===== config.mk =====
export PLATFORM = asap7
export DESIGN_NAME = muldiv_unit
export DESIGN_NICKNAME = d
export VERILOG_FILES = /design/src/rtl/muldiv_unit.sv
export SDC_FILE = /design/constraint.sdc
export NUM_CORES = 1
export LEC_CHECK = 0
export BUFFER_PORTS_ARGS = -buffer_cell BUFx2_ASAP7_75t_R
export CORE_MARGIN = 0.75
export CORE_UTILIZATION = 30
export CORNER = TC
export CTS_CLUSTER_SIZE = 12
export DETAILED_ROUTE_END_ITERATION = 8
export SETUP_SLACK_MARGIN = 30.0
export SYNTH_ARGS = -nofsm -noshare
export SYNTH_HDL_FRONTEND = slang
export SYNTH_SLANG_ARGS = --single-unit

===== constraint.sdc =====
# times in ps, capacitances in fF
create_clock -name clk -period 1148 [get_ports clk]
set_input_delay 57.4 -clock clk [delete_from_list [all_inputs] [get_ports clk]]
set_output_delay 57.4 -clock clk [all_outputs]
set_load 1 [all_outputs]

===== src/rtl/muldiv_unit.sv =====
// muldiv_unit: iterative MULT/MULTU/DIV/DIVU engine that owns the HI/LO registers.
// Latency: result and done land WIDTH+1 edges after the accepting edge; busy is high for WIDTH+1 cycles.
// Backpressure: start is ignored while busy=1, with no queueing; wr_hi/wr_lo are also ignored while busy=1.
//
// Ports:
//   clk, rst_n          rising-edge clock, asynchronous active-low reset
//   start, op, X, Y     issue request, operation (00 MULT, 01 MULTU, 10 DIV, 11 DIVU) and operands rs/rt
//   wr_hi, wr_lo        MTHI/MTLO write enables, using wr_data
//   busy, done          operation in flight / one-cycle completion pulse
//   div_by_zero         qualifies done; the divide had Y=0
//   hi, lo              architectural HI/LO registers
module muldiv_unit #(
    parameter int WIDTH = 32
) (
    input  logic             clk,
    input  logic             rst_n,
    input  logic             start,
    input  logic [1:0]       op,
    input  logic [WIDTH-1:0] X,
    input  logic [WIDTH-1:0] Y,
    input  logic             wr_hi,
    input  logic             wr_lo,
    input  logic [WIDTH-1:0] wr_data,
    output logic             busy,
    output logic             done,
    output logic             div_by_zero,
    output logic [WIDTH-1:0] hi,
    output logic [WIDTH-1:0] lo
);

    localparam int CW = $clog2(WIDTH);
    localparam logic [CW-1:0] LAST_STEP = CW'(WIDTH - 1);

    typedef enum logic [1:0] {
        IDLE = 2'd0,
        RUN  = 2'd1,
        FIX  = 2'd2
    } state_t;

    state_t           state_q;
    logic [CW-1:0]    cnt_q;
    logic             is_div_q;
    logic             neg_res_q;    // product/quotient must be negated
    logic             neg_rem_q;    // remainder must be negated
    logic             dbz_q;
    logic [WIDTH-1:0] x_raw_q;      // unmodified dividend, returned on divide by zero
    logic [WIDTH-1:0] b_q;          // multiplicand magnitude or divisor magnitude
    logic [WIDTH-1:0] acc_hi_q;     // product upper half / partial remainder
    logic [WIDTH-1:0] acc_lo_q;     // multiplier bits / dividend bits becoming quotient
    logic [WIDTH-1:0] hi_q, lo_q;
    logic             busy_q, done_q, dbz_out_q;

    // Issue-time operand conditioning. Negating the most negative value wraps back
    // to itself, which read as unsigned is exactly the required magnitude.
    logic             x_neg, y_neg;
    logic [WIDTH-1:0] x_mag, y_mag;

    always_comb begin
        x_neg = X[WIDTH-1] & ~op[0];
        y_neg = Y[WIDTH-1] & ~op[0];
        x_mag = x_neg ? (~X + 1'b1) : X;
        y_mag = y_neg ? (~Y + 1'b1) : Y;
    end

    // One iteration of either algorithm, computed from the current accumulator.
    logic [WIDTH:0]   mul_sum;
    logic [WIDTH:0]   rem_sh;
    logic [WIDTH:0]   trial;
    logic [WIDTH-1:0] acc_hi_d, acc_lo_d;

    always_comb begin
        // Shift-add: add the multiplicand when the current multiplier LSB is set,
        // then shift the whole {carry, upper, lower} right by one.
        mul_sum = {1'b0, acc_hi_q} + (acc_lo_q[0] ? {1'b0, b_q} : {(WIDTH+1){1'b0}});
        // Restoring divide: bring in the next dividend bit and try a subtract.
        rem_sh  = {acc_hi_q, acc_lo_q[WIDTH-1]};
        trial   = rem_sh - {1'b0, b_q};
        acc_hi_d = acc_hi_q;
        acc_lo_d = acc_lo_q;
        if (is_div_q) begin
            acc_hi_d = trial[WIDTH] ? rem_sh[WIDTH-1:0] : trial[WIDTH-1:0];
            acc_lo_d = {acc_lo_q[WIDTH-2:0], ~trial[WIDTH]};
        end else begin
            acc_hi_d = mul_sum[WIDTH:1];
            acc_lo_d = {mul_sum[0], acc_lo_q[WIDTH-1:1]};
        end
    end

    // Final sign correction of the unsigned magnitude results.
    logic [2*WIDTH-1:0] prod, prod_fix;
    logic [WIDTH-1:0]   quo_fix, rem_fix;

    always_comb begin
        prod     = {acc_hi_q, acc_lo_q};
        prod_fix = neg_res_q ? (~prod + 1'b1) : prod;
        quo_fix  = neg_res_q ? (~acc_lo_q + 1'b1) : acc_lo_q;
        rem_fix  = neg_rem_q ? (~acc_hi_q + 1'b1) : acc_hi_q;
    end

    always_ff @(posedge clk or negedge rst_n) begin
        if (!rst_n) begin
            state_q   <= IDLE;
            cnt_q     <= '0;
            is_div_q  <= 1'b0;
            neg_res_q <= 1'b0;
            neg_rem_q <= 1'b0;
            dbz_q     <= 1'b0;
            x_raw_q   <= '0;
            b_q       <= '0;
            acc_hi_q  <= '0;
            acc_lo_q  <= '0;
            hi_q      <= '0;
            lo_q      <= '0;
            busy_q    <= 1'b0;
            done_q    <= 1'b0;
            dbz_out_q <= 1'b0;
        end else begin
            done_q    <= 1'b0;
            dbz_out_q <= 1'b0;

            // MTHI/MTLO only while idle; a result written in FIX overrides these.
            if (!busy_q) begin
                if (wr_hi) hi_q <= wr_data;
                if (wr_lo) lo_q <= wr_data;
            end

            case (state_q)
                IDLE: begin
                    if (start) begin
                        is_div_q  <= op[1];
                        neg_res_q <= x_neg ^ y_neg;
                        neg_rem_q <= x_neg;
                        dbz_q     <= op[1] & (Y == '0);
                        x_raw_q   <= X;
                        cnt_q     <= '0;
                        acc_hi_q  <= '0;
                        if (op[1]) begin
                            b_q      <= y_mag;
                            acc_lo_q <= x_mag;
                        end else begin
                            b_q      <= x_mag;
                            acc_lo_q <= y_mag;
                        end
                        busy_q  <= 1'b1;
                        state_q <= RUN;
                    end
                end
                RUN: begin
                    acc_hi_q <= acc_hi_d;
                    acc_lo_q <= acc_lo_d;
                    cnt_q    <= cnt_q + 1'b1;
                    if (cnt_q == LAST_STEP) state_q <= FIX;
                end
                FIX: begin
                    if (dbz_q) begin
                        hi_q <= x_raw_q;
                        lo_q <= '1;
                    end else if (is_div_q) begin
                        hi_q <= rem_fix;
                        lo_q <= quo_fix;
                    end else begin
                        hi_q <= prod_fix[2*WIDTH-1:WIDTH];
                        lo_q <= prod_fix[WIDTH-1:0];
                    end
                    dbz_out_q <= dbz_q;
                    done_q    <= 1'b1;
                    busy_q    <= 1'b0;
                    state_q   <= IDLE;
                end
                default: state_q <= IDLE;
            endcase
        end
    end

    assign busy        = busy_q;
    assign done        = done_q;
    assign div_by_zero = dbz_out_q;
    assign hi          = hi_q;
    assign lo          = lo_q;

endmodule


==> flow_summary_export.csv, run 1 <==
group,metric,value,unit
sta,finalSetupViolCount,0,
route,antenna_left,0,
setup_path,cp.arrival,687,ps
setup_path,reg2reg_slack,531,ps
sta,hold_viol_final,0,
global_routing,gr-total-overflow,0,
floorplan,die_y,33.54,um
global_routing,grt_pass1_vias,21370,
route,drc,0,
placed_design,hpwl,7408,um
setup_path,worstSetupEndpointType,"register",
route,wl_per_cell,3.209,um
placed_design,dpl_cell_area,325.1,um2
cts,numCtsBuffers,21,
cts,path_clk_slew,12,ps
placed_design,placement.io_buffers,169,
cts,clock_sinks,206,
synth,ys.flop_type,"DFFASRHQNx1",
route,viasPerCell,8.519,
synth,syn_inst,2469,
synth,synth_most_common_cell,"AO21x1",
route,drtIter0Drc,641,
sta,worst_slew_pin_slew,303.7,ps
cts,cts-htree-levels,1,
cts,cts_resized,0,
sta,skew,9.488,ps
floorplan,core,1020,um2
synth,yosysSeqAreaShare,25.36,%
cts,post-cts-setup-buffers,0,
synth,ys_seq_elements,206,
route,wl_m4,1122,um
setup_path,setup.worst_path.class,"reg2reg",
floorplan,rows,118,
run,drv_cap,0,
floorplan,initial_utilization,30.19,%
floorplan,dieArea,1125,um2
sta,hold_ws,7.193,ps
synth,synth_cell_types,43,
global_routing,grt_pass1_wl,13730,um
sta,relSlewSlack,5.107,%
floorplan,dieWidth,33.54,um
synth,synth_top_cells_by_count,"AO21x1 (276), XNOR2x2 (226), DFFASRHQNx1 (206)",
synth,synth.avg_cell_area,0.1247,um2
power,power_density,7540,nW/um2
route,route.vias.total,25709,
cts,clock_latency,91,ps
synth,yosys_warnings,1,
global_routing,grt_max_degree,111,
cts,cts.path.max_buffers,3,
sta,drv_slew,0,
sta,fin_setup_tns,0,ps
setup_path,cp.required,1218,ps
route,wl_m3,4613,um
outcome,status,"finished clean",
power,power_leakage,244.1,nW
synth,yosys.area.top_type_share,25.36,%
setup_path,cp_max_fo,44,
min_path,min_path_type,"in2reg",
synth,syn_area,308.0,um2
floorplan,io_pins,170,
setup_path,crit_path_start_kind,"register",
power,total_power,2.526,mW
global_routing,grt_use_total,9.988,%
synth,yosys-top-cells-area,"DFFASRHQNx1 (25%), XNOR2x2 (12%), AO21x1 (7.8%)",
cells_and_area,postLayoutCellArea,335.0,um2
cells_and_area,layout.nets,2828,
synth,ys_async_sr_fraction,100.0,%
route,wl,9684,um
sta,rsz0062_at_grt,"no",
sta,fin_crit_sh,53.76,%
placed_design,gp_congestion,0.6020,
sta,max_freq,1620,MHz
route,wirelength_m2,3780,um
sta,fin_crit,617.2,ps
power,ir_drop,2209,uV
cells_and_area,area_growth_syn_to_layout,8.777,%
route,drt_first_pass_iters,5,
cells_and_area,antennaDiodeCount,0,
synth,yosysTopAreaCell,"DFFASRHQNx1",
cts,hold_buffers,42,
cts,cts_tree,"built",
cts,ctsRootBufferMaster,"BUFx8",
cells_and_area,fill_cells,5045,
cells_and_area,drive_gt1_share,40.34,%
## cells in the final DEF, fill, tap and decap left out, drive strengths merged, types with 3 or more instances in the layout
| cell type | Yosys | final |
|---|---|---|
| DFFASRHQN | 206 | 206 |
| NOR3 | 5 | 5 |
| AO211 | 7 | 7 |
| AND2 | 160 | 160 |
| AOI21 | 36 | 36 |
| OR2 | 71 | 71 |
| OR5 | 21 | 21 |
| NOR2 | 105 | 105 |
| OA22 | 16 | 16 |
| AOI221 | 4 | 4 |
| AND4 | 35 | 35 |
| AND5 | 17 | 17 |
| AO221 | 40 | 40 |
| OA222 | 4 | 4 |
| XOR2 | 33 | 33 |
| NAND2 | 113 | 113 |
| OR3 | 100 | 100 |
| TIEHI | 1 | 206 |
| OAI22 | 13 | 13 |
| OA31 | 10 | 10 |
| OR4 | 37 | 37 |
| AO21 | 276 | 276 |
| MAJ | 35 | 35 |
| AOI22 | 9 | 9 |
| XNOR2 | 227 | 227 |
| AO32 | 19 | 19 |
| INV | 196 | 197 |
| AO222 | 17 | 17 |
| OA211 | 117 | 117 |
| AO31 | 3 | 3 |
| AND3 | 100 | 100 |
| OAI21 | 59 | 59 |
| AOI211 | 8 | 8 |
| BUF | 203 | 250 |
| AO22 | 18 | 18 |
| OA21 | 142 | 142 |
## critical path, stage by stage (launching register included)
cell	delay, ps
DFFASRHQNx1	97
INVx1	75
NAND2x1	28
BUFx3	58
INVx2	92
AOI21x1	101
BUFx10	51
AND2x2	25
AO21x1	16
OA21x2	22
## stage by stage
stage | worst slack (ps) | utilization [%] | cells
after global placement | 536.2 | 31.82 | 2951
final | 530.8 | 32.84 | 3018
after CTS | 547.0 | 32.79 | 3017
after floorplan | 492.7 | - | 2674
after global routing | 520.1 | 32.84 | 3018
after detailed placement | 552.5 | 31.86 | 2953
## registers in the layout, summed over array words and instances (netlist names)
register / count
acc_hi_q: 32
b_q: 32
hi: 32
done: 1
busy: 1
div_by_zero: 1
cnt_q: 5
lo: 32
state_q: 2
is_div_q: 1
x_raw_q: 32
acc_lo_q: 32
neg_res_q: 1
dbz_q: 1
neg_rem_q: 1
## final timing paths
| path | startpoint | end | cells past startpoint |
|---|---|---|---|
| max reg2reg | state_q[1] | hi[27] | 9 |
| max | state_q[1] | hi[27] | 9 |
| max in group asynchronous | rst_n | lo[11] | 4 |
| min reg2reg | lo[24] | lo[24] | 1 |
| min in group asynchronous | rst_n | hi[26] | 3 |
| min | wr_data[16] | hi[16] | 3 |
## cell families (layout without fill, tap and decap cells)
kind of cell | after synthesis | count (layout) | share of synthesized area [%]
and+or+nand+nor | 766 | 766 | 22.63
other | 1 | 206 | 0.01420
AOI/OAI and AO/OA | 800 | 800 | 29.23
adders and majority gates | 37 | 37 | 1.624
DFF | 206 | 206 | 25.36
xor gates and xnor gates | 260 | 260 | 13.54
buffers and inverters | 399 | 447 | 7.603
## metal layers
layer | track usage (%) | vias up | part of all wire [%]
M1 | - | 8996 | -
M2 | 24.78 | 14601 | 39
M3 | 19.81 | 1936 | 48
M4 | 2.802 | 174 | 12
M5 | 1.244 | 2 | 1.7
M6 | 0 | 0 | 0
M7 | 0 | - | 0
## report_power, final
part | total (mW) | switching, mW | leakage (nW) | internal (mW)
clock | 0.204 | 0.0874 | 10.1 | 0.116
combinational | 1.75 | 0.784 | 198 | 0.962
sequential | 0.575 | 0.211 | 35.8 | 0.364
## final cells by class
cell class / instances / area, um2 / share of cell area (%)
Inverter: 196 / 8.617 / 2.572
Timing Repair Buffer: 229 / 17.79 / 5.310
Clock inverter: 1 / 0.1458 / 0.04352
Tap cell: 296 / 8.631 / 2.576
Multi-Input combinational cell: 1863 / 206.4 / 61.62
Clock buffer: 21 / 6.299 / 1.880
Tie cell: 206 / 9.010 / 2.690
Sequential cell: 206 / 78.09 / 23.31
Power figures use the tool's default switching activity.
==> run 2: changes to the inputs <==
clock period = 520 ps   (was 1148 ps; I/O delays follow)
==> run 2 against run 1 <==
Net effect: register-to-register slack lost 500 ps; die area is the same; first-iteration DRC count grew 21%; core utilization grew 2.3 points; non-clock buffer count grew 276; largest power group unchanged; cell area grew 7.0%; sequential cell count is the same; clock power grew 130%; clock skew grew 2.1 ps.
==> flow_summary_export.csv, run 2 (synthesized netlist as in run 1, its figures left out) <==
group,metric,value,unit
outcome,status,"finished clean",
cells_and_area,layout.nets,3105,
cts,clock_sinks,206,
setup_path,startpoint,"acc_lo_q[0]",
sta,worst_slew_pin_slew,296.0,ps
setup_path,setup.worst_path.class,"reg2reg",
cells_and_area,drive_gt1_share,46.07,%
setup_path,rr_endpoint,"acc_hi_q[27]",
sta,rsz0062_at_grt,"yes",
setup_path,cp_max_fo,29,
setup_path,reg2reg_slack,32,ps
cts,ctsRootBufferMaster,"BUFx8",
global_routing,grt_pass1_vias,22648,
cells_and_area,multiInputGateArea,206.7,um2
global_routing,grt_pass1_wl,14330,um
sta,drv_slew,0,
route,wl,10130,um
route,drt_first_pass_iters,4,
sta,max_freq,2049,MHz
sta,relSlewSlack,7.513,%
floorplan,dieArea,1125,um2
setup_path,worst-r2r-cell-count,12,
global_routing,gr-total-overflow,0,
placed_design,hpwl,7771,um
cells_and_area,regArea,78.09,um2
sta,fin_crit_sh,93.85,%
sta,fin_crit,488.0,ps
floorplan,io_pins,170,
run,drv_cap,0,
route,drtIter0Drc,777,
min_path,min_path_type,"in2reg",
floorplan,die_y,33.54,um
cells_and_area,area_growth_syn_to_layout,16.42,%
sta,fin_setup_tns,0,ps
sta,skew,11.61,ps
setup_path,worstSetupEndpointType,"register",
placed_design,gp_congestion,0.6225,
cts,clock_latency,95,ps
cells_and_area,final_cell_mix,"BUFx2 (349), AO21x1 (274), XNOR2x2 (226), DFFASRHQNx1 (206), TIEHIx1 (206)",
min_path,hold-path-cell-count,4,
placed_design,placement.io_buffers,169,
route,antenna_left,0,
power,power_density,16480,nW/um2
cts,numCtsBuffers,21,
global_routing,grt_use_total,10.43,%
cells_and_area,final_util,35.14,%
cells_and_area,layout_commonest_cell,"BUFx2",
placed_design,dpl_cell_area,335.5,um2
power,power_leakage,272.9,nW
sta,finalSetupViolCount,0,
cts,cts.path.max_buffers,3,
sta,hold_ws,5.519,ps
route,viasPerCell,8.227,
cts,path_clk_slew,15,ps
cts,cts_tree,"built",
route,drc,0,
cells_and_area,fill_cells,5034,
setup_path,cp.arrival,568,ps
floorplan,dieWidth,33.54,um
min_path,holdCritStartpoint,"X[14]",
cells_and_area,postLayoutCellArea,358.6,um2
min_path,hold_path_end,"x_raw_q[14]",
setup_path,cp.required,600,ps
floorplan,core,1020,um2
global_routing,grt_max_degree,96,
setup_path,crit_path_start_kind,"register",
route,route.vias.total,27117,
setup_path,reg2reg_from,"acc_lo_q[0]",
route,wl_per_cell,3.073,um
route,wl_m4,1217,um
floorplan,initial_utilization,30.19,%
cts,cts-htree-levels,1,
sta,hold_viol_final,0,
floorplan,rows,118,
route,wl_m3,4794,um
route,wirelength_m2,3928,um
cells_and_area,antennaDiodeCount,0,
power,ir_drop,3911,uV
## run 2: through the flow
stage               total power [mW]  worst slack (ps)  cells
finish                         5.908             31.97   3296
floorplan                      4.549            -40.19   2674
global placement               5.234             17.92   3066
detailed placement             5.245             14.35   3066
global route                   6.083             24.82   3296
CTS                            5.814             32.64   3278
## run 2: cell type report
type / count / area share, %
clock buffers: 21 / 1.757
clock inverters: 2 / 0.08133
inverters: 196 / 2.411
multi-input cells: 1864 / 57.65
flip-flops and latches: 206 / 21.78
well taps: 296 / 2.407
tie cells: 206 / 2.513
repair buffers: 505 / 11.40
## run 2: worst max path at each step
stage / endpoint / slack [ps]
after detailed placement: acc_hi_q[13] / 14
after global routing: acc_hi_q[23] / 25
after global placement: acc_hi_q[15] / 18
after CTS: acc_hi_q[27] / 33
final: acc_hi_q[27] / 32
after floorplan: acc_hi_q[23] / -40
## run 2: critical path, cell delays in order (launching register included)
cell and delay [ps]:
DFFASRHQNx1 72, BUFx6f 28, BUFx12 29, BUFx12f 35
OR5x1 47, AND3x1 27, OR2x2 29, OA31x2 24
OA31x2 35, OA21x2 32, OA22x2 29, XNOR2x2 26
AO222x2 38
## run 2: report_power, final
part           leakage, nW  switching, mW  total (mW)  internal, mW
clock                 10.3          0.200       0.459         0.259
sequential            35.8          0.256        1.06         0.802
combinational          227           2.02        4.39          2.37
total                  273           2.48        5.91          3.43
## run 2: what timing repair did
action	4_1_cts	5_1_grt
hold buffers	180	1
pin swaps	3	10
resized for setup	7	8
cloned	1	2
endpoints found under the setup margin	19	31
hold endpoints to repair	167	2
setup buffers	8	15
## run 2: routing by layer
metal / share of wire (%) / global-route usage [%]
M3: 47 / 20.41
M7: 0 / 0
M5: 1.8 / 1.379
M4: 12 / 2.459
M6: 0 / 0
M2: 39 / 26.56
==> run 3: changes to the inputs <==
RECOVER_POWER = 25   (was not set)
clock period = 470 ps   (was 520 ps; I/O delays follow)
==> run 3 against run 2 <==
Net effect: the run now ends with capacitance limit, slew limit, setup timing unresolved; first-iteration DRC count down 0.51%; setup slack worse by 33 ps; combinational power up 18%; die area unchanged; via count up 2.0%; global-route usage up 0.091 points; cell area up 3.8%; sequential power up 8%; core utilization up 1.3 points; sequential share of layout area down 0.80 points; non-clock buffer count up 119; clock power up 10%.
==> flow_summary_export.csv, run 3 (synthesized netlist as in run 1, its figures left out) <==
group,metric,value,unit
cts,cts_tree,"built",
placed_design,hpwl,7900,um
sta,fin_crit,470.6,ps
sta,fin_setup_tns,-0.6276,ps
cells_and_area,area_growth_syn_to_layout,20.87,%
cts,path_clk_slew,14,ps
placed_design,gp_congestion,0.6074,
route,drt_first_pass_iters,6,
cells_and_area,layout.nets,3223,
min_path,min_path_type,"in2reg",
sta,max_freq,2125,MHz
sta,drv_slew,183,
outcome,status,"finished, violations left",
setup_path,crit_path_start_kind,"register",
cells_and_area,drive_gt1_share,48.59,%
placed_design,placement.io_buffers,169,
route,wirelength_m2,3785,um
setup_path,setup.worst_path.class,"reg2reg",
sta,fin_crit_sh,100.1,%
route,antenna_left,0,
route,drtIter0Drc,773,
cts,clock_sinks,206,
sta,relSlewSlack,-102.3,%
outcome,violations,"capacitance limit, slew limit, setup timing",
floorplan,rows,118,
setup_path,cp_slowest_cell,"DFFASRHQNx1",
route,wl_m3,4820,um
sta,worst_slack,-0.6276,ps
route,drc,0,
sta,skew,10.77,ps
floorplan,io_pins,170,
setup_path,cp.arrival,552,ps
global_routing,gr-total-overflow,0,
power,power_density,18360,nW/um2
sta,hold_viol_final,0,
cts,ctsRootBufferMaster,"BUFx8",
floorplan,die_y,33.54,um
route,route.vias.total,27646,
floorplan,core,1020,um2
route,wl,10180,um
route,wl_m4,1366,um
setup_path,cp.required,551,ps
sta,finalSetupViolCount,1,
global_routing,grt_max_degree,99,
global_routing,grt_pass1_vias,23326,
setup_path,cp_max_fo,21,
setup_path,crit_chain,"BUFx6f > BUFx3 > OR5x1 > AND4x1 > OA33x2 > AO21x1 > OA31x2 > OA21x2 > OA22x2 > XNOR2x2 > AO222x2",
run,drv_cap,1,
cts,clock_latency,95,ps
floorplan,dieArea,1125,um2
route,viasPerCell,8.098,
cts,numCtsBuffers,21,
cts,cts-htree-levels,1,
global_routing,grt_use_total,10.52,%
power,power_leakage,293.1,nW
floorplan,dieWidth,33.54,um
global_routing,grt_pass1_wl,14460,um
sta,rsz0062_at_grt,"yes",
cells_and_area,antennaDiodeCount,0,
sta,worst_slew_pin_slew,647.5,ps
setup_path,max_stage_delay,73,ps
placed_design,pre_cts_slack,1.263,ps
power,ir_drop,5353,uV
route,wl_per_cell,2.983,um
cts,cts.path.max_buffers,3,
setup_path,worstSetupEndpointType,"register",
floorplan,initial_utilization,30.19,%
cells_and_area,final_cell_mix,"BUFx2 (362), AO21x1 (274), XNOR2x2 (226), BUFx3 (216)",
cells_and_area,layout_commonest_cell,"BUFx2",
==> run 3: final cells by class <==
cell class                      count  area [um2]
Fill cell                        5031       648.0
Multi-Input combinational cell   1863       209.2
Tap cell                          296       8.631
Timing Repair Buffer              624       52.08
Clock inverter                      2      0.2916
Clock buffer                       21       6.299
Tie cell                          206       9.010
Sequential cell                   206       78.09
Inverter                          196       8.690
==> run 3: report_power, final <==
group	switching, mW	internal (mW)	total (mW)
clock	0.220	0.286	0.507
sequential	0.247	0.888	1.14
combinational	2.35	2.84	5.19
total	2.82	4.02	6.83
==> run 3: metrics by stage <==
step           util, %  hold slack (ps)  std cells  instance area, um2  total power [mW]
2_1_floorplan        -            2.337       2674               318.8             5.086
3_3_place_gp     33.64            24.89       3143               343.2             5.960
3_5_place_dp     33.64            24.16       3143               343.2             5.974
4_1_cts          36.07          0.05473       3381               368.0             6.689
5_1_grt          36.49            1.544       3414               372.2             7.035
6_report         36.49            3.950       3414               372.2             6.835
==> run 3: path summary, 6_finish.rpt <==
path / start / endpoint / slack [ps] / cells past startpoint
setup / recovery: acc_lo_q[0] / acc_hi_q[27] / -0.6 / 11
hold / removal: Y[21] / b_q[21] / 4 / 5
setup reg to reg: acc_lo_q[0] / acc_hi_q[27] / -0.6 / 11
hold reg to reg: lo[12] / lo[12] / 57 / 1
max in group asynchronous: rst_n / acc_lo_q[28] / 134 / 6
min in group asynchronous: rst_n / acc_hi_q[28] / 16 / 5
==> run 3: routing by layer <==
metal,global-route usage [%],vias up
M2,26.11,15453
M6,0,0
M7,0,-
M1,-,9788
M3,20.67,2209
M4,2.963,194
M5,1.536,2
==> run 3: what timing repair did <==
item,4_1_cts,5_1_grt
pin swaps,37,35
setup buffers,24,32
gates resized for setup,39,25
setup endpoints to repair,57,46
hold buffers,190,0
endpoints found under the hold margin,291,0
gates cloned,1,1
==> run 3: worst max-delay path, delay by kind of cell (launching register included) <==
| kind | cells | cell delay, ps |
|---|---|---|
| AOI/OAI and AO/OA | 6 | 203 |
| and+or+nand+nor | 2 | 75 |
| DFF | 1 | 73 |
| buffers and inverters | 2 | 69 |
| xor gates and xnor gates | 1 | 27 |
